==> src/rtl/traffic_pkg.sv <==
// Shared constants and types for the traffic request front-end.
// Direction indices, axis masks and the debouncer state encoding.
package traffic_pkg;

    localparam int DIR_N    = 0;
    localparam int DIR_S    = 1;
    localparam int DIR_E    = 2;
    localparam int DIR_W    = 3;
    localparam int NUM_DIRS = 4;

    localparam logic [NUM_DIRS-1:0] NS_MASK = 4'b0011;
    localparam logic [NUM_DIRS-1:0] EW_MASK = 4'b1100;

    typedef enum logic [1:0] {
        IDLE            = 2'd0,
        CONFIRM_PRESS   = 2'd1,
        PRESSED         = 2'd2,
        CONFIRM_RELEASE = 2'd3
    } deb_state_e;

endpackage

==> src/rtl/button_debouncer.sv <==
// One button: 2-flop synchroniser, debounce FSM, registered 1-cycle press pulse.
// Pulse appears DEBOUNCE_CYCLES+2 edges after the first high sample; no backpressure.
module button_debouncer
    import traffic_pkg::*;
#(
    parameter int DEBOUNCE_CYCLES = 4
) (
    input  logic clk,
    input  logic rst,
    input  logic btn_raw,
    output logic press_pulse
);

    localparam logic [7:0] CNT_LAST = 8'(DEBOUNCE_CYCLES);

    logic [1:0]  sync_ff;
    logic        sample;
    deb_state_e  state, state_nxt;
    logic [7:0]  cnt, cnt_nxt;
    logic        pulse_nxt;

    assign sample = sync_ff[1];

    always_ff @(posedge clk) begin
        if (rst) begin
            sync_ff     <= 2'b00;
            state       <= IDLE;
            cnt         <= 8'd0;
            press_pulse <= 1'b0;
        end else begin
            sync_ff     <= {sync_ff[0], btn_raw};
            state       <= state_nxt;
            cnt         <= cnt_nxt;
            press_pulse <= pulse_nxt;
        end
    end

    // cnt holds the number of consecutive confirming samples already seen
    always_comb begin
        state_nxt = state;
        cnt_nxt   = cnt;
        pulse_nxt = 1'b0;
        case (state)
            IDLE: begin
                if (sample) begin
                    if (CNT_LAST == 8'd1) begin
                        state_nxt = PRESSED;
                        cnt_nxt   = 8'd0;
                        pulse_nxt = 1'b1;
                    end else begin
                        state_nxt = CONFIRM_PRESS;
                        cnt_nxt   = 8'd1;
                    end
                end
            end
            CONFIRM_PRESS: begin
                if (!sample) begin
                    state_nxt = IDLE;
                    cnt_nxt   = 8'd0;
                end else if (cnt + 8'd1 == CNT_LAST) begin
                    state_nxt = PRESSED;
                    cnt_nxt   = 8'd0;
                    pulse_nxt = 1'b1;
                end else begin
                    cnt_nxt = cnt + 8'd1;
                end
            end
            PRESSED: begin
                if (!sample) begin
                    if (CNT_LAST == 8'd1) begin
                        state_nxt = IDLE;
                        cnt_nxt   = 8'd0;
                    end else begin
                        state_nxt = CONFIRM_RELEASE;
                        cnt_nxt   = 8'd1;
                    end
                end
            end
            CONFIRM_RELEASE: begin
                if (sample) begin
                    state_nxt = PRESSED;
                    cnt_nxt   = 8'd0;
                end else if (cnt + 8'd1 == CNT_LAST) begin
                    state_nxt = IDLE;
                    cnt_nxt   = 8'd0;
                end else begin
                    cnt_nxt = cnt + 8'd1;
                end
            end
            default: begin
                state_nxt = IDLE;
                cnt_nxt   = 8'd0;
            end
        endcase
    end

endmodule

==> src/rtl/request_conditioner.sv <==
// Turns four raw buttons into latched per-direction demand, cleared at the end of that axis's green.
// pending sets DEBOUNCE_CYCLES+3 edges after a stable press; no backpressure, stuck_alarm is sticky.
module request_conditioner
    import traffic_pkg::*;
#(
    parameter int DEBOUNCE_CYCLES = 4,
    parameter int MAX_PENDING     = 64
) (
    input  logic                clk,
    input  logic                rst,
    input  logic [NUM_DIRS-1:0] btn_raw,
    input  logic                ns_green,
    input  logic                ew_green,
    output logic                request,
    output logic [NUM_DIRS-1:0] pending,
    output logic                stuck_alarm
);

    localparam int               AGE_W     = $clog2(MAX_PENDING + 1);
    localparam logic [AGE_W-1:0] AGE_LIMIT = AGE_W'(MAX_PENDING - 1);

    logic [NUM_DIRS-1:0] press;
    logic [NUM_DIRS-1:0] clear_mask;
    logic                ns_d, ew_d;
    logic                ns_fall, ew_fall;
    logic [AGE_W-1:0]    age, age_nxt;

    for (genvar g = 0; g < NUM_DIRS; g++) begin : g_btn
        button_debouncer #(
            .DEBOUNCE_CYCLES (DEBOUNCE_CYCLES)
        ) u_deb (
            .clk         (clk),
            .rst         (rst),
            .btn_raw     (btn_raw[g]),
            .press_pulse (press[g])
        );
    end

    assign ns_fall    = ns_d & ~ns_green;
    assign ew_fall    = ew_d & ~ew_green;
    assign clear_mask = ({NUM_DIRS{ns_fall}} & NS_MASK) | ({NUM_DIRS{ew_fall}} & EW_MASK);
    assign request    = |pending;
    assign age_nxt    = (age == {AGE_W{1'b1}}) ? age : age + AGE_W'(1);

    // A press arriving with its axis clear is kept: it waits for the next green end.
    always_ff @(posedge clk) begin
        if (rst) begin
            ns_d    <= 1'b0;
            ew_d    <= 1'b0;
            pending <= '0;
        end else begin
            ns_d    <= ns_green;
            ew_d    <= ew_green;
            pending <= (pending & ~clear_mask) | press;
        end
    end

    always_ff @(posedge clk) begin
        if (rst) begin
            age         <= '0;
            stuck_alarm <= 1'b0;
        end else if (request) begin
            age <= age_nxt;
            if (age_nxt == AGE_LIMIT) begin
                stuck_alarm <= 1'b1;
            end
        end else begin
            age <= '0;
        end
    end

endmodule

==> config.mk <==
export PLATFORM = asap7
export DESIGN_NAME = request_conditioner
export DESIGN_NICKNAME = d
export VERILOG_FILES = /design/src/rtl/traffic_pkg.sv /design/src/rtl/button_debouncer.sv /design/src/rtl/request_conditioner.sv
export SDC_FILE = /design/constraint.sdc
export NUM_CORES = 1
export LEC_CHECK = 0
export BUFFER_PORTS_ARGS = -buffer_cell BUFx2_ASAP7_75t_R
export CAP_MARGIN = 40
export CORE_MARGIN = 1.5
export CORE_UTILIZATION = 41
export CORNER = BC
export DETAILED_ROUTE_END_ITERATION = 16
export GPL_TIMING_DRIVEN = 0
export PLACE_DENSITY = 0.6
export SETUP_SLACK_MARGIN = 50.0
export SYNTH_ARGS = -nofsm -noshare
export SYNTH_HDL_FRONTEND = slang
export SYNTH_SLANG_ARGS = --single-unit
==> constraint.sdc <==
# times in ps, capacitances in fF
create_clock -name clk -period 350 [get_ports clk]
set_input_delay 0 -clock clk [delete_from_list [all_inputs] [get_ports clk]]
set_output_delay 0 -clock clk [all_outputs]
set_load 1 [all_outputs]
==> asap7_excerpts/config.mk <==
# Excerpt of asap7/config.mk
# The design's config.mk overrides what is set with ?=.
export DONT_USE_CELLS          = *x1p*_ASAP7* *xp*_ASAP7*
export DONT_USE_CELLS          += SDF* ICG*
export MIN_ROUTING_LAYER       ?= M2
export MIN_CLK_ROUTING_LAYER   ?= M4
export MAX_ROUTING_LAYER       ?= M7
==> asap7_excerpts/tech.lef <==
# Excerpt of asap7/lef/asap7_tech_1x_201209.lef
LAYER M2
  TYPE ROUTING ;
  DIRECTION HORIZONTAL ;
  WIDTH 0.018 ;
  PITCH 0.045 0.036 ;
END M2
LAYER M3
  TYPE ROUTING ;
  DIRECTION VERTICAL ;
  PITCH 0.036 ;
  WIDTH 0.018 ;
END M3
LAYER M4
  TYPE ROUTING ;
  DIRECTION HORIZONTAL ;
  PITCH 0.048 ;
  WIDTH 0.024 ;
END M4
LAYER M5
  TYPE ROUTING ;
  DIRECTION VERTICAL ;
  PITCH 0.048 ;
  WIDTH 0.024 ;
END M5
LAYER M6
  TYPE ROUTING ;
  DIRECTION HORIZONTAL ;
  PITCH 0.064 ;
  WIDTH 0.032 ;
END M6
LAYER M7
  TYPE ROUTING ;
  DIRECTION VERTICAL ;
  PITCH 0.064 ;
  WIDTH 0.032 ;
  TYPE ROUTING ;
  DIRECTION VERTICAL ;
END M7
# Excerpt of asap7/lef/asap7sc7p5t_28_R_1x_220121a.lef
SITE asap7sc7p5t
  CLASS CORE ;
  SIZE 0.054 BY 0.270 ;
END asap7sc7p5t
==> asap7_excerpts/setRC.tcl <==
# Excerpt of asap7/setRC.tcl
# kohm/um and fF/um, for estimates until the routed wires are extracted.
set_layer_rc -layer M2 -resistance 4.62311E-02 -capacitance 1.84542E-01
set_layer_rc -layer M3 -resistance 3.63251E-02 -capacitance 1.53955E-01
set_layer_rc -layer M4 -resistance 2.03083E-02 -capacitance 1.89434E-01
set_layer_rc -layer M5 -resistance 1.93005E-02 -capacitance 1.71593E-01
set_layer_rc -layer M6 -resistance 1.18619E-02 -capacitance 1.76146E-01
set_layer_rc -layer M7 -resistance 1.25311E-02 -capacitance 1.47030E-01
set_wire_rc -signal -resistance 3.23151E-02 -capacitance 1.73323E-01
set_wire_rc -clock -resistance 5.13971E-02 -capacitance 1.44549E-01
==> asap7_excerpts/cells.lib <==
/* An excerpt, not the whole library; the values are those that the flow read. It holds, for a
   selection of cell families, the type with the most instances after synthesis (run 1). Some cells
   of the worst setup path after synthesis (run 1) are included. Delay tables are given for some
   arcs of that path, cut to the rows and columns near its slews and loads. Where several tables fit
   an arc's edges, the slowest sets its delay; tables that set no delay on this path are left out.
   Further tables are examples, with their first few index points only. Units and nominal
   conditions, the same in each file, are given once. Everything else is left out. */
/* asap7/lib/NLDM/asap7sc7p5t_INVBUF_RVT_FF_nldm_220122.lib.gz */
library (asap7sc7p5t_INVBUF_RVT_FF_nldm_211120) {
  delay_model : table_lookup;
  capacitive_load_unit (1,ff);
  leakage_power_unit : "1pW";
  time_unit : "1ps";
  voltage_unit : "1V";
  input_threshold_pct_fall : 50;
  input_threshold_pct_rise : 50;
  nom_temperature : 0;
  nom_voltage : 0.77;
  output_threshold_pct_fall : 50;
  output_threshold_pct_rise : 50;
  slew_lower_threshold_pct_fall : 10;
  slew_lower_threshold_pct_rise : 10;
  slew_upper_threshold_pct_fall : 90;
  slew_upper_threshold_pct_rise : 90;
  operating_conditions (PVT_0P77V_0C) {
    process : 1;
    temperature : 0;
    voltage : 0.77;
  }
  cell (INVx1_ASAP7_75t_R) {
    area : 0.04374;
    leakage_power () {
      value : 32.6162;
    }
    pin (Y) {
      direction : output;
      function : "!A";
    }
    pin (A) {
      direction : input;
      capacitance : 0.683716;
    }
  }
}
/* asap7/lib/NLDM/asap7sc7p5t_OA_RVT_FF_nldm_211120.lib.gz */
library (asap7sc7p5t_OA_RVT_FF_nldm_211120) {
  lu_table_template (delay_template_7x7_x1) {
    variable_1 : input_net_transition;
    variable_2 : total_output_net_capacitance;
  }
  cell (OA21x2_ASAP7_75t_R) {
    area : 0.10206;
    pin (Y) {
      direction : output;
      function : "(A1 * B) + (A2 * B)";
      timing () {
        related_pin : "A1";
        timing_sense : positive_unate;
        timing_type : combinational;
        cell_rise (delay_template_7x7_x1) {
          index_1 ("10, 20");
          index_2 ("1.44, 2.88, 5.76");
          values ( \
            "17.2546, 19.8084, 24.1784", \
            "20.0816, 22.6091, 26.9702" \
          );
        }
      }
    }
    pin (A1) {
      direction : input;
      capacitance : 0.618357;
    }
    pin (A2) {
      direction : input;
      capacitance : 0.64849;
    }
    pin (B) {
      direction : input;
      capacitance : 0.636321;
    }
  }
  cell (OAI22x1_ASAP7_75t_R) {
    area : 0.1458;
    pin (Y) {
      direction : output;
      function : "(!A1 * !A2) + (!B1 * !B2)";
      timing () {
        related_pin : "A2";
        timing_sense : negative_unate;
        timing_type : combinational;
        when : "(!A1 * B1 * !B2)";
        cell_rise (delay_template_7x7_x1) {
          index_1 ("5, 10, 20");
          index_2 ("0.72, 1.44");
          values ( \
            "7.37421, 9.38994", \
            "8.87031, 10.8412", \
            "11.1002, 13.6362" \
          );
        }
      }
    }
    pin (A1) {
      direction : input;
      capacitance : 1.19764;
    }
    pin (A2) {
      direction : input;
      capacitance : 1.33519;
    }
    pin (B1) {
      direction : input;
      capacitance : 1.10439;
    }
    pin (B2) {
      direction : input;
      capacitance : 1.24926;
    }
  }
}
/* asap7/lib/NLDM/asap7sc7p5t_SIMPLE_RVT_FF_nldm_211120.lib.gz */
library (asap7sc7p5t_SIMPLE_RVT_FF_nldm_250407) {
  lu_table_template (delay_template_7x7) {
    variable_1 : input_net_transition;
    variable_2 : total_output_net_capacitance;
  }
  cell (AND3x1_ASAP7_75t_R) {
    area : 0.08748;
    cell_leakage_power : 64.4823;
    leakage_power () {
      value : 64.4823;
    }
    pin (Y) {
      direction : output;
      function : "(A * B * C)";
    }
    pin (A) {
      direction : input;
      capacitance : 0.653322;
    }
    pin (B) {
      direction : input;
      capacitance : 0.612447;
    }
    pin (C) {
      direction : input;
      capacitance : 0.645417;
    }
  }
  cell (OR3x1_ASAP7_75t_R) {
    area : 0.08748;
    cell_leakage_power : 72.8067;
    leakage_power () {
      value : 72.8067;
    }
    pin (Y) {
      direction : output;
      function : "(A) + (B) + (C)";
    }
    pin (A) {
      direction : input;
      capacitance : 0.653695;
    }
    pin (B) {
      direction : input;
      capacitance : 0.613187;
    }
    pin (C) {
      direction : input;
      capacitance : 0.646268;
    }
  }
  cell (OR5x1_ASAP7_75t_R) {
    area : 0.11664;
    pin (Y) {
      direction : output;
      function : "(A) + (B) + (C) + (D) + (E)";
      timing () {
        related_pin : "D";
        timing_sense : positive_unate;
        timing_type : combinational;
        cell_fall (delay_template_7x7) {
          index_1 ("20, 40");
          index_2 ("1.44, 2.88, 5.76");
          values ( \
            "36.7786, 41.9195, 50.4247", \
            "39.5975, 44.7668, 53.2798" \
          );
        }
      }
      timing () {
        related_pin : "E";
        timing_sense : positive_unate;
        timing_type : combinational;
        cell_fall (delay_template_7x7) {
          index_1 ("20, 40, 80");
          index_2 ("0.72, 1.44");
          values ( \
            "33.7983, 36.968", \
            "36.176, 39.3605", \
            "39.1863, 42.4702" \
          );
        }
      }
    }
    pin (A) {
      direction : input;
      capacitance : 0.56734;
    }
    pin (B) {
      direction : input;
      capacitance : 0.522478;
    }
    pin (C) {
      direction : input;
      capacitance : 0.520474;
    }
    pin (D) {
      direction : input;
      capacitance : 0.52088;
    }
    pin (E) {
      direction : input;
      capacitance : 0.561649;
    }
  }
}
/* asap7/lib/NLDM/asap7sc7p5t_SEQ_RVT_FF_nldm_220123.lib */
library (asap7sc7p5t_SEQ_RVT_FF_nldm_220123) {
  lu_table_template (delay_template_7x7) {
    variable_1 : input_net_transition;
    variable_2 : total_output_net_capacitance;
  }
  power_lut_template (passive_power_template_7x1) {
    variable_1 : input_transition_time;
  }
  cell (DFFHQNx1_ASAP7_75t_R) {
    area : 0.2916;
    leakage_power () {
      value : 150.698;
    }
    pin (QN) {
      direction : output;
      function : "IQN";
      timing () {
        related_pin : "CLK";
        timing_sense : non_unate;
        timing_type : rising_edge;
        cell_fall (delay_template_7x7) {
          index_1 ("5, 10");
          index_2 ("1.44, 2.88, 5.76, 11.52");
          values ( \
            "35.789, 41.5655, 50.4255, 65.2031", \
            "37.3171, 43.095, 51.954, 66.7169" \
          );
        }
      }
    }
    pin (CLK) {
      direction : input;
      capacitance : 0.52201;
      internal_power () {
        when : "(!D * !QN)";
        fall_power (passive_power_template_7x1) {
          index_1 ("5, 10");
          values ( \
            "0.729938, 0.724046" \
          );
        }
      }
    }
    pin (D) {
      direction : input;
      capacitance : 0.62135;
    }
    ff (IQN,IQNN) {
      clocked_on : "CLK";
      next_state : "!D";
    }
  }
}
Yosys cells after proc, flatten, opt, wreduce, memory -nomap -nowiden --
Index checks and enable logic that the tools add are counted.
Cells by class: $add $sub $neg 5, multiply operators 0, div/mod/pow operators 0, $lt $le $gt $ge 0, equality and inequality tests 34, shifts and indexed selects 0, mux-type cells 57, bitwise gates (word level) 17, reduce and logical (&&, ||, !) cells 19
Operators by type and width (number):
- $mux W8 | 20
- $pmux W8 S4 | 4
- $mux W2 | 24
- $add A8 B1 Y8 const B | 4
- $eq A8 B3 Y1 const B | 4
- $pmux W2 S4 | 4
- $eq A2 B2 Y1 const B | 8
- $reduce_and A4 Y1 | 4
- $ne A3 B1 Y1 const B | 4
- $ne A3 B3 Y1 const B | 4
- $reduce_or A3 Y1 | 4
- $not A1 Y1 | 11
- $reduce_and A2 Y1 | 5
- $eq A2 B1 Y1 const B | 4
- $logic_not A2 Y1 | 4
- $ne A2 B1 Y1 const B | 4
- $ne A2 B2 Y1 const B | 4
- $add A7 B1 Y7 const B | 1
- $eq A7 B6 Y1 const B | 1
- $eq A7 B7 Y1 const B | 1
- $mux W7 | 1
- $and A4 B4 Y4 | 1
- $mux W1 | 4
- $not A4 Y4 | 1
- 5 further kinds | 6
Word-level totals: bits in registers 66, latch bits 0, memory bits (writable) 0, ROM bits 0, input bits 8, word-level logic and storage cells 153, memories 0

Logic depth before layout (Yosys ltp) --
Gate-level depths: netlist (run 1).
word-level depth 6, mapped depth 5

Modules after synthesis --
From an unflattened synthesis (run 1), not the netlist that was laid out.
Second synthesis, totals: cells, all modules 355, area, all modules 49.353 µm²
By module, submodules not included:
- button_debouncer | instances 4, cells each 73, area each 10.191 µm², sequential area each 3.791 µm²
- request_conditioner | instances 1, cells each 63, area each 8.588 µm², sequential area each 4.082 µm²

Worst setup path before layout (run 1) --
No wires, ideal clock.
path type reg2reg, start reg g_btn[2].u_deb.cnt[3], end reg g_btn[2].u_deb.cnt[7], arrival 155.5 ps, required time 334.9 ps, path slack 179.5 ps, cell stages (with the launch flop) 5, path buffers 0, clock period less this slack 170.5 ps, cell sequence DFFHQNx1 > OR5x1 > OR5x1 > OAI22x1 > OA21x2
Between the ends: word-level cells in the longest chain between the ends 5, elaborated cells on any way between the ends 6, classes of those cells add/sub: 1; eq/ne: 1; mux: 4
RTL lines:
- from (decl) | line button_debouncer.sv:19 | logic [7:0] cnt, cnt_nxt;
- from (signal assigned) | line button_debouncer.sv:33 | cnt <= cnt_nxt;
- $add A8 B1 Y8 (*)
- $eq A8 B3 Y1 | line button_debouncer.sv:60, button_debouncer.sv:83
- $mux W8 (*) | line button_debouncer.sv:60, button_debouncer.sv:83
- $mux W8 (on tied branches) | line button_debouncer.sv:80, button_debouncer.sv:57
- $pmux W8 S4 (*) | line button_debouncer.sv:43 | case (state)
Mark *: on every way between the ends. The rest lies on a longest branch, timed or not. A chain may end at the register's enable or synchronous reset.

Final worst setup path (run 1) --
Ends and elaborated chain as after synthesis.

Cells and area after synthesis (run 1), for the excerpt's cell types --
Cells by type:
- DFFHQNx1 | number 66, area 19.246 µm²
- INVx1 | number 52, area 2.274 µm²
- OR3x1 | number 25, area 2.187 µm²
- AND3x1 | number 24, area 2.100 µm²
- OA21x2 | number 19, area 1.939 µm²
- OR5x1 | number 9, area 1.050 µm²
- OAI22x1 | number 1, area 0.146 µm²
- types not in the excerpt (21) | number 172, area 18.196 µm²
- all cells | number 368, area 47.137 µm²

Worst setup path after synthesis (run 1), arc by arc --
No wires, ideal clock.
Launch: path type reg2reg, launch clock arrival 0.0 ps
Arc by arc:
- DFFHQNx1 | arc CLK->QN, edges rise->fall, input slew 0.0 ps, fanout 5, load capacitance 3.95 fF, arc delay 43.3 ps
- OR5x1 | arc D->Y, edges fall->fall, input slew 29.8 ps, fanout 5, load capacitance 4.14 fF, arc delay 47.0 ps
- OR5x1 | arc E->Y, edges fall->fall, input slew 28.8 ps, fanout 1, load capacitance 1.33 fF, arc delay 37.6 ps
- OAI22x1 | arc A2->Y, edges fall->rise, input slew 15.0 ps, fanout 1, load capacitance 0.61 fF, arc delay 9.6 ps
- OA21x2 | arc A1->Y, edges rise->rise, input slew 17.5 ps, fanout 1, load capacitance 0.62 fF, arc delay 17.9 ps
At the end point: arrival 155.5 ps, required time 334.9 ps, path slack 179.5 ps

==> results.md, run 1 <==
- M2 wire length: 343 um
- Global route overflow: 0
- Post-CTS Setup Inserts: 0
- Adder-Cell Fraction of Synth Area: 0
- Synth unique cells: 28
- Root Driver: BUFx4
- M4 Wirelength: 40 um
- Cts hold-fix bufs: 24
- Leakage power total: 0.0336 uW
- Critical-path top delay cell: DFFHQNx1
- GRT Overall Usage: 0.0539
- First-pass GRT wire length: 1360 um
- Seq/Total Area, Yosys: 0.408
- Slew Viols, Final: 0
- H-tree Lvls: 3
- Critical path arrival: 211 ps
- Worst-path cell chain: OR5x1 > OR5x1 > OAI22x1 > OA21x2
- Pre-CTS setup slack: 174 ps
- RSZ-0062 raised after global routing: false
- Largest cells by area after synthesis: DFFHQNx1 41%, INVx1 4.8%, OR3x1 4.6%
- Share of cells above drive strength 1: 0.327
- Clock Skew: 2.98 ps
- Simple logic cell fraction of the synthesized area: 0.303
- Layout Cell Area excl Fill: 54.5 um^2
- Min Tclk post-route: 172 ps
- Post-route ant nets: 0
- PortBufs: 12
- WL final: 792 um
- Largest family of logic cells by synthesized area: simple AND/OR/NAND/NOR gates
- Mapped Area: 47.1 um^2
- Synth Instances: 368
- Main synth FF type: DFFHQNx1
- Clock latency on the worst-skew pair: 47 ps
- Syn_area_per_cell: 0.128 um^2
- I/O pin total: 14
- Fillers: 580
- Setup crit start kind: flop
- Worst Path Required: 389 ps
- Num CTS Buffers: 9
- Synth warn: 1
- Max-cap violations: 0
- PostCTS Resize Cnt: 0
- Die Wd: 13.7 um
- Tot Pwr: 595 uW
- DPL Wire Length: 548 um
- Slew @ Worst Pin: 53.8 ps
- Nets: 425
- Net Count, Synth: 376
- M3 Wirelength: 391 um
- Complex-gate fraction of the synthesized area: 0.183
- Final hold violations: 0
- Largest net degree at the start of global routing: 12
- Yosys reg bits: 66
- Die height: 13.7 um
- CP Class: reg2reg
- Core area: 113 um^2
- Post-route DRC: 0
- Setup total negative slack: 0 ps
- Sink Count: 66
- Element type at the critical path end: flop
- P&R area growth vs syn: 15.6%
- Via count of the first global-routing pass: 3106
- Final setup violation count: 0
- Post-synth top cells: 66 x DFFHQNx1, 52 x INVx1, 25 x OR3x1, 24 x AND3x1, 23 x NOR2x1
- Relative slew slack: 0.832
- CP dominant cell by count: OR5x1
- Max Clk Rate: 5.80 GHz
- Initial DRC count: 77
- Ant diodes: 0
- Placer Congestion: 0.524
- Worst hold path type: in2reg
- WL/cell: 1.58 um
- Vias post-DR: 3226
- Final period util: 0.493
- Initial Utilization: 0.419
- Max incr delay on CP: 49 ps
- Yosys top cell area share: 0.408
- Worst VDD drop: 8.29 mV
- Worst-path clk slew: 16 ps
- 1st-pass router iterations: 3
- CTS tree: built
- PD cells: 10900 nW/um^2
- Worst setup margin: 178 ps
- Max Buffers Root-to-Sink: 2
- CP max FO: 5
- Largest area contributor in the netlist: DFFHQNx1
- Die footprint: 188 um^2
- Count leader, synth: DFFHQNx1
- Post-DP Area: 50.3 um^2
- Vias/cell: 6.45
- Async set-reset flop share out of synthesis: 0
- # rows: 39
- Xor and xnor area share after synthesis: 0.0306
- Status: complete, no violations
-- per-layer routing --
| layer | global-route usage | up-vias | part of all wire |
|---|---|---|---|
| M1 | - | 1383 | - |
| M2 | 0.118 | 1752 | 0.43 |
| M3 | 0.106 | 71 | 0.49 |
| M4 | 0.0231 | 20 | 0.051 |
| M5 | 0.0152 | 0 | 0.021 |
| M6 | 0 | 0 | 0 |
| M7 | 0 | - | 0 |
-- power by group --
group          switching, uW  total (uW)  internal (uW)
sequential              2.86         289            287
clock                    106         272            166
combinational           18.3        33.6           15.3
total                    127         595            468
-- worst max-delay path: cells and delay by family, from the launching register on --
kind	cells	cell delay [ps]
flops	1	49
compound gates	2	28
simple gates	2	87
-- cell usage in the layout (no fill, tap or decap), drive strengths merged, types with 2 or more instances in the layout --
cell    instances
BUF            69
OR2             9
NOR3            6
XOR2            3
AO32            2
AOI211          3
OR4             7
OA211          17
OA21           19
AOI21          12
OAI21           8
NAND2          15
XNOR2           6
OA31            2
NOR2           23
AND4           14
OR3            25
DFFHQN         66
AND5            6
OR5             9
AND2           12
AND3           24
AO21           10
INV            53
-- kinds of logic after synthesis --
family / Yosys count
AOI/OAI and AO/OA: 75
and+or+nand+nor: 150
buffers and inverters: 68
DFF: 66
xor gates and xnor gates: 9
-- metrics by stage --
step | hold WS (ps) | utilization | cells
floorplan | 2.15 | - | 368
global placement | 13.9 | 0.447 | 458
detailed placement | 14.1 | 0.447 | 458
CTS | 0.279 | 0.483 | 498
global route | 1.43 | 0.484 | 500
finish | 2.89 | 0.484 | 500
-- sequential cells by signal, summed over array words and instances (netlist names) --
name                     count
g_btn.u_deb.cnt             32
g_btn.u_deb.state            8
g_btn.u_deb.sync_ff          8
age                          7
g_btn.u_deb.press_pulse      4
pending                      4
ew_d                         1
ns_d                         1
stuck_alarm                  1
-- cell type report --
class | instances | area, um^2 | area share
sequential | 66 | 19.2 | 0.353
multi-input combinational | 234 | 24.4 | 0.447
clock inverter | 1 | 0.102 | 0.00187
buffer | 16 | 1.25 | 0.0230
tap | 78 | 2.27 | 0.0417
timing repair buffer | 38 | 2.77 | 0.0508
inverter | 52 | 2.27 | 0.0417
clock buffer | 15 | 2.20 | 0.0404
-- final timing paths --
| check | from | end | slack (ps) | cells past startpoint |
|---|---|---|---|---|
| setup / recovery | g_btn[2].u_deb.cnt[3] | g_btn[2].u_deb.cnt[7] | 178 | 4 |
| hold reg to reg | g_btn[2].u_deb.sync_ff[0] | g_btn[2].u_deb.sync_ff[1] | 32 | 1 |
| hold / removal | rst | g_btn[3].u_deb.cnt[3] | 3 | 4 |
| setup reg to reg | g_btn[2].u_deb.cnt[3] | g_btn[2].u_deb.cnt[7] | 178 | 4 |
Note: power is estimated with default switching activity, not from simulation.
==> inputs of run 2 (changes only) <==
- PLACE_DENSITY: 0.6 -> 0.62
- clock period: 350 -> 145 ps (I/O delays scaled with it)
==> run 2 against run 1 <==
Compared with the run above: the flow now finishes with violations (setup timing); clock-buffer cell count down 2; register-to-register slack worse by 200 ps; combinational power rose to 3.3 times the previous value; sequential cell count unchanged; fmax up 5.5%; first-iteration DRC count down 2.6%; clock skew down 0.082 ps.
==> results.md, run 2 (synthesis results as in run 1) <==
- Worst-path clk slew: 18 ps (about the same)
- GRT Overall Usage: 0.0612 (+0.00735)
- CP Class: reg2reg
- Post-route DRC: 0 (unchanged)
- Ant diodes: 0 (unchanged)
- Core area: 113 um^2 (unchanged)
- Max FFs per register: 32 (unchanged)
- Worst Path Required: 185 ps (-204 ps)
- WL/cell: 1.67 um (+5.3%)
- Slew @ Worst Pin: 53.4 ps (-0.422 ps)
- CTS tree: built
- Clock Skew: 2.90 ps (-0.0815 ps)
- 1st-pass router iterations: 2 (-1)
- Inst Count DP: 458 (unchanged)
- Nets: 486 (+14%)
- Layout Cells excl Fill: 561 (+12%)
- H-tree Lvls: 3 (unchanged)
- Most frequent cells in the layout: 63 x BUFx3, 56 x DFFHQNx1, 45 x INVx1
- Failing checks: setup timing
- First-pass GRT wire length: 1520 um (+11%)
- Pre-CTS setup slack: -29.0 ps (-203 ps)
- Via count of the first global-routing pass: 3335 (+7.4%)
- Final hold violations: 0 (unchanged)
- Vias post-DR: 3670 (+14%)
- Vias/cell: 6.54 (+1.4%)
- Root Driver: BUFx4
- Initial DRC count: 75 (-2.6%)
- Post-DP Area: 51.4 um^2 (+2.2%)
- Die Wd: 13.7 um (unchanged)
- CP max FO: 3 (-2)
- P&R area growth vs syn: 32.4%
- Internal reg-to-reg setup slack: -18 ps (-196 ps)
- # rows: 39 (unchanged)
- Placer Congestion: 0.517 (-1.3%)
- Element type at the critical path end: flop
- Final period util: 1.13 (+0.634)
- Num CTS Buffers: 9 (unchanged)
- Min Tclk post-route: 163 ps (-9.02 ps)
- Most common cell after layout, fill and taps aside: BUFx3
- Share of cells above drive strength 1: 0.472 (+0.145)
- RSZ-0062 raised after global routing: true
- Max Buffers Root-to-Sink: 2 (unchanged)
- Status: finished with violations
- Global route overflow: 0 (unchanged)
- Clock latency on the worst-skew pair: 47 ps (about the same)
- Worst hold path type: in2reg
- Initial Utilization: 0.419 (unchanged)
- Critical path arrival: 203 ps (-8 ps)
- Post-route ant nets: 0 (unchanged)
- Leakage power total: 0.0459 uW (+37%)
- WL final: 936 um (+18%)
- Setup crit start kind: flop
- Most flops, register: g_btn.u_deb.cnt
- Tot Pwr: 1520 uW (+160%)
- Worst setup margin: -18.4 ps (-196 ps)
- Slew Viols, Final: 0 (unchanged)
- Largest net degree at the start of global routing: 13 (+1)
- Die footprint: 188 um^2 (unchanged)
- DPL Wire Length: 566 um (+3.3%)
- Worst VDD drop: 9.93 mV (+20%)
- PD cells: 24400 nW/um^2 (+120%)
- Max-cap violations: 0 (unchanged)
- Largest regs: g_btn.u_deb.cnt: 32 flops, g_btn.u_deb.state: 8 flops, g_btn.u_deb.sync_ff: 8 flops
- Die height: 13.7 um (unchanged)
- PortBufs: 12 (unchanged)
- Sink Count: 66 (unchanged)
- Max Clk Rate: 6.12 GHz (+5.5%)
- Fillers: 578 (-0.34%)
- I/O pin total: 14 (unchanged)
- Final setup violation count: 26 (+26)
- Layout Cell Area excl Fill: 62.4 um^2 (+15%)
- Relative slew slack: 0.833 (+0.00132)
run 2: area by class of cell:
cell class / instances / area, um^2 / share of cell area
Buffer: 16 / 1.53 / 0.0245
Inverter: 52 / 2.39 / 0.0383
Multi-Input combinational cell: 234 / 25.6 / 0.410
Sequential cell: 66 / 19.4 / 0.311
Clock buffer: 13 / 2.26 / 0.0362
Tap cell: 78 / 2.27 / 0.0364
Timing Repair Buffer: 99 / 8.72 / 0.140
Clock inverter: 3 / 0.248 / 0.00397
run 2: layer usage:
| layer | global-route usage | routed length [um] | part of all wire | up-vias |
|---|---|---|---|---|
| M7 | 0 | 0 | 0 | - |
| M5 | 0.0152 | 14 | 0.015 | 0 |
| M2 | 0.135 | 395 | 0.42 | 2024 |
| M6 | 0 | 0 | 0 | 0 |
| M1 | - | - | - | 1505 |
| M3 | 0.121 | 466 | 0.50 | 127 |
| M4 | 0.0262 | 60 | 0.064 | 14 |
run 2: power by group:
group | leakage (uW) | switching (uW) | internal [uW] | total, uW
Sequential | 0.0113 | 6.17 | 691 | 698
Combinational | 0.0324 | 53.6 | 57.4 | 111
Clock | 0.00223 | 276 | 436 | 712
run 2: worst paths after layout:
check / to / start / cells past startpoint
setup reg to reg: g_btn[2].u_deb.cnt[5] / g_btn[2].u_deb.cnt[0] / 6
hold / removal: age[4] / rst / 4
hold reg to reg: g_btn[1].u_deb.sync_ff[1] / g_btn[1].u_deb.sync_ff[0] / 1
setup / recovery: g_btn[2].u_deb.cnt[5] / g_btn[2].u_deb.cnt[0] / 6
run 2: worst max-delay path: stages (launching register included):
cell,delay (ps)
DFFHQNx1,40
BUFx6f,16
OR5x1,32
BUFx3,19
XNOR2x2,21
AO21x1,13
AND2x2,14
run 2: stage by stage:
stage / hold WS [ps] / setup TNS (ps) / utilization
after detailed placement: 14.0 / -344 / 0.456
after CTS: 2.56 / -152 / 0.541
final: 3.98 / -150 / 0.554
after global placement: 14.0 / -330 / 0.456
after floorplan: 2.15 / -164 / -
after global routing: 3.37 / -256 / 0.554
run 2: what timing repair did:
action	in CTS	in global routing
endpoints found under the setup margin	58	59
setup buffers	47	14
hold endpoints to repair	32	0
pin swaps	38	24
hold buffers	26	0
gates resized for setup	28	6
==> inputs of run 3 (changes only) <==
- GPL_TIMING_DRIVEN: 0 -> not set
==> run 3 against run 2 <==
Compared with the run above: the run still ends with setup timing unresolved; critical path depth decreased by 2; clock-buffer cell count decreased by 2; global-route usage decreased by 0.15 points; non-clock buffer count increased by 29; die area unchanged; critical path type unchanged.
==> results.md, run 3 (synthesis results as in run 1) <==
- Status: finished with violations
- Failing checks: setup timing
- Worst hold path type: in2reg
- Die height: 13.7 um (unchanged)
- Min Tclk post-route: 155 ps (-8.07 ps)
- Ant diodes: 0 (unchanged)
- Max incr delay on CP: 46 ps (+6 ps)
- Die Wd: 13.7 um (unchanged)
- Worst hold start: ew_green
- Most common cell after layout, fill and taps aside: BUFx3
- PD cells: 22600 nW/um^2 (-7.3%)
- Via count of the first global-routing pass: 3633 (+8.9%)
- Core area: 113 um^2 (unchanged)
- WL/cell: 1.51 um (-9.3%)
- 1st-pass router iterations: 3 (+1)
- Worst Path Required: 187 ps (+3 ps)
- # rows: 39 (unchanged)
- Initial DRC count: 50 (-33%)
- Post-route ant nets: 0 (unchanged)
- Worst setup margin: -10.3 ps (+8.07 ps)
- Worst VDD drop: 13.9 mV (+40%)
- Post-DP Area: 56.7 um^2 (+10%)
- Inst Count DP: 516 (+13%)
- CP dominant cell by count: OR5x1
- Reg2Reg Depth: 4 (-2)
- Post-route DRC: 0 (unchanged)
- WL final: 894 um (-4.5%)
- Root Driver: BUFx4
- Share of cells above drive strength 1: 0.481 (+0.00943)
- Slew @ Worst Pin: 47.1 ps (-6.25 ps)
- Max Clk Rate: 6.44 GHz (+5.2%)
- Global route overflow: 0 (unchanged)
- M2 wire length: 368 um (-6.8%)
- Placer Congestion: 0.506 (-2.2%)
- Layout Cell Area excl Fill: 64.9 um^2 (+3.9%)
- Final setup violation count: 21 (-19%)
- Element type at the critical path end: flop
- Vias/cell: 6.22 (-4.9%)
- FF/Latch Area: 19.3 um^2 (-0.45%)
- Final period util: 1.07 (-0.0557)
- Worst reg2reg path endpoint: g_btn[2].u_deb.cnt[7]
- Worst-path clk slew: 19 ps (about the same)
- CP max FO: 5 (+2)
- CP Class: reg2reg
- Slew Viols, Final: 0 (unchanged)
- Num CTS Buffers: 9 (unchanged)
- Final hold violations: 0 (unchanged)
- First-pass GRT wire length: 1530 um (+0.72%)
- Max-cap violations: 0 (unchanged)
- Largest regs: g_btn.u_deb.cnt: 32 flops, g_btn.u_deb.state: 8 flops, g_btn.u_deb.sync_ff: 8 flops
- Crit path buf inv count: 0 (-2)
- DPL Wire Length: 618 um (+9.1%)
- Layout Cells excl Fill: 591 (+5.3%)
- Clock latency on the worst-skew pair: 48 ps (about the same)
- Leakage power total: 0.0495 uW (+7.8%)
- Worst-path cell chain: OR5x1 > OR5x1 > OAI22x1 > OA21x2
- Critical path arrival: 198 ps (-5 ps)
- H-tree Lvls: 3 (unchanged)
- RR Startpoint: g_btn[2].u_deb.cnt[4]
- Worst Hold Path EP: ew_d
- Setup crit start kind: flop
- Internal reg-to-reg setup slack: -10 ps (+8 ps)
- CTS tree: built
- P&R area growth vs syn: 37.6%
- Most frequent cells in the layout: 97 x BUFx3, 62 x DFFHQNx1, 46 x INVx1
- Largest net degree at the start of global routing: 16 (+3)
- M4 Wirelength: 53 um (-12%)
- RSZ-0062 raised after global routing: true
- Sink Count: 66 (unchanged)
- Cell family with most CP delay: simple AND/OR/NAND/NOR gates
- Most flops, register: g_btn.u_deb.cnt
- Max FFs per register: 32 (unchanged)
- M3 Wirelength: 459 um (-1.5%)
- Die footprint: 188 um^2 (unchanged)
- Initial Utilization: 0.419 (unchanged)
- Area of the multi-input gates: 25.7 um^2 (+0.46%)
- I/O pin total: 14 (unchanged)
- Fillers: 552 (-4.5%)
- GRT Overall Usage: 0.0598 (-0.00146)
- Final Core Density: 0.576 (+0.0219)
- Vias post-DR: 3677 (+0.19%)
- Relative slew slack: 0.853 (+0.0195)
- Clock Skew: 2.70 ps (-0.206 ps)
- Nets: 516 (+6.2%)
- Critical-path top delay cell: OR5x1
- PortBufs: 13 (+1)
- Max Buffers Root-to-Sink: 2 (unchanged)
- Worst Hold Path Cells: 5 (+1)
run 3: changes by cell type in the layout (fill, tap and decap cells not counted), sizes merged:
cell	previous run	this run
BUF	128	155
INV	55	57
XNOR2	6	7
run 3: power breakdown:
group | switching, uW | leakage, uW | internal, uW | total (uW)
logic | 52.4 | 0.0365 | 60.7 | 113
clock network | 299 | 0.00197 | 357 | 656
registers | 5.94 | 0.0110 | 691 | 697
run 3: metal layers:
layer | part of all wire | vias to the layer above | global-route usage
M2 | 0.41 | 1973 | 0.125
M7 | 0 | - | 0
M6 | 0 | 0 | 0
M3 | 0.51 | 126 | 0.125
M1 | - | 1564 | -
M5 | 0.015 | 0 | 0.0159
M4 | 0.059 | 14 | 0.0237
run 3: timing repair:
item	CTS	global route
endpoints found under the hold margin	37	1
gates resized for setup	19	6
setup buffers	24	8
pin swaps	42	23
hold buffers	25	1
gates cloned	1	0
setup endpoints to repair	58	61
run 3: how the worst max path moves through the flow:
stage / start / to / cells after the start
after CTS: g_btn[2].u_deb.cnt[4] / g_btn[2].u_deb.cnt[7] / 4
after global routing: g_btn[2].u_deb.cnt[4] / g_btn[2].u_deb.cnt[7] / 4
after floorplan: g_btn[2].u_deb.cnt[0] / g_btn[2].u_deb.cnt[7] / 5
after detailed placement: g_btn[0].u_deb.cnt[4] / g_btn[0].u_deb.cnt[5] / 5
final: g_btn[2].u_deb.cnt[4] / g_btn[2].u_deb.cnt[7] / 4
after global placement: g_btn[0].u_deb.cnt[4] / g_btn[0].u_deb.cnt[5] / 5
run 3: final cells by class:
cell class / instances / share of cell area
Inverter: 52 / 0.0366
Clock buffer: 11 / 0.0276
Timing Repair Buffer: 144 / 0.199
Tap cell: 78 / 0.0351
Sequential cell: 66 / 0.298
Multi-Input combinational cell: 235 / 0.396
Clock inverter: 5 / 0.00742
run 3: through the flow:
step | TNS (ps) | total power, uW | hold slack [ps] | setup slack, ps
detailed placement | -223 | 806 | 13.8 | -14.8
global placement | -192 | 805 | 13.8 | -13.6
CTS | -56.9 | 1470 | 0.0401 | -9.43
floorplan | -164 | 782 | 2.15 | -23.3
finish | -72.0 | 1470 | 1.98 | -10.3
global route | -183 | 1500 | 0.616 | -13.1
run 3: worst min-delay path, delay by kind of cell:
family                 cells  cell delay, ps
and+or+nand+nor            1              14
buffers and inverters      4              48
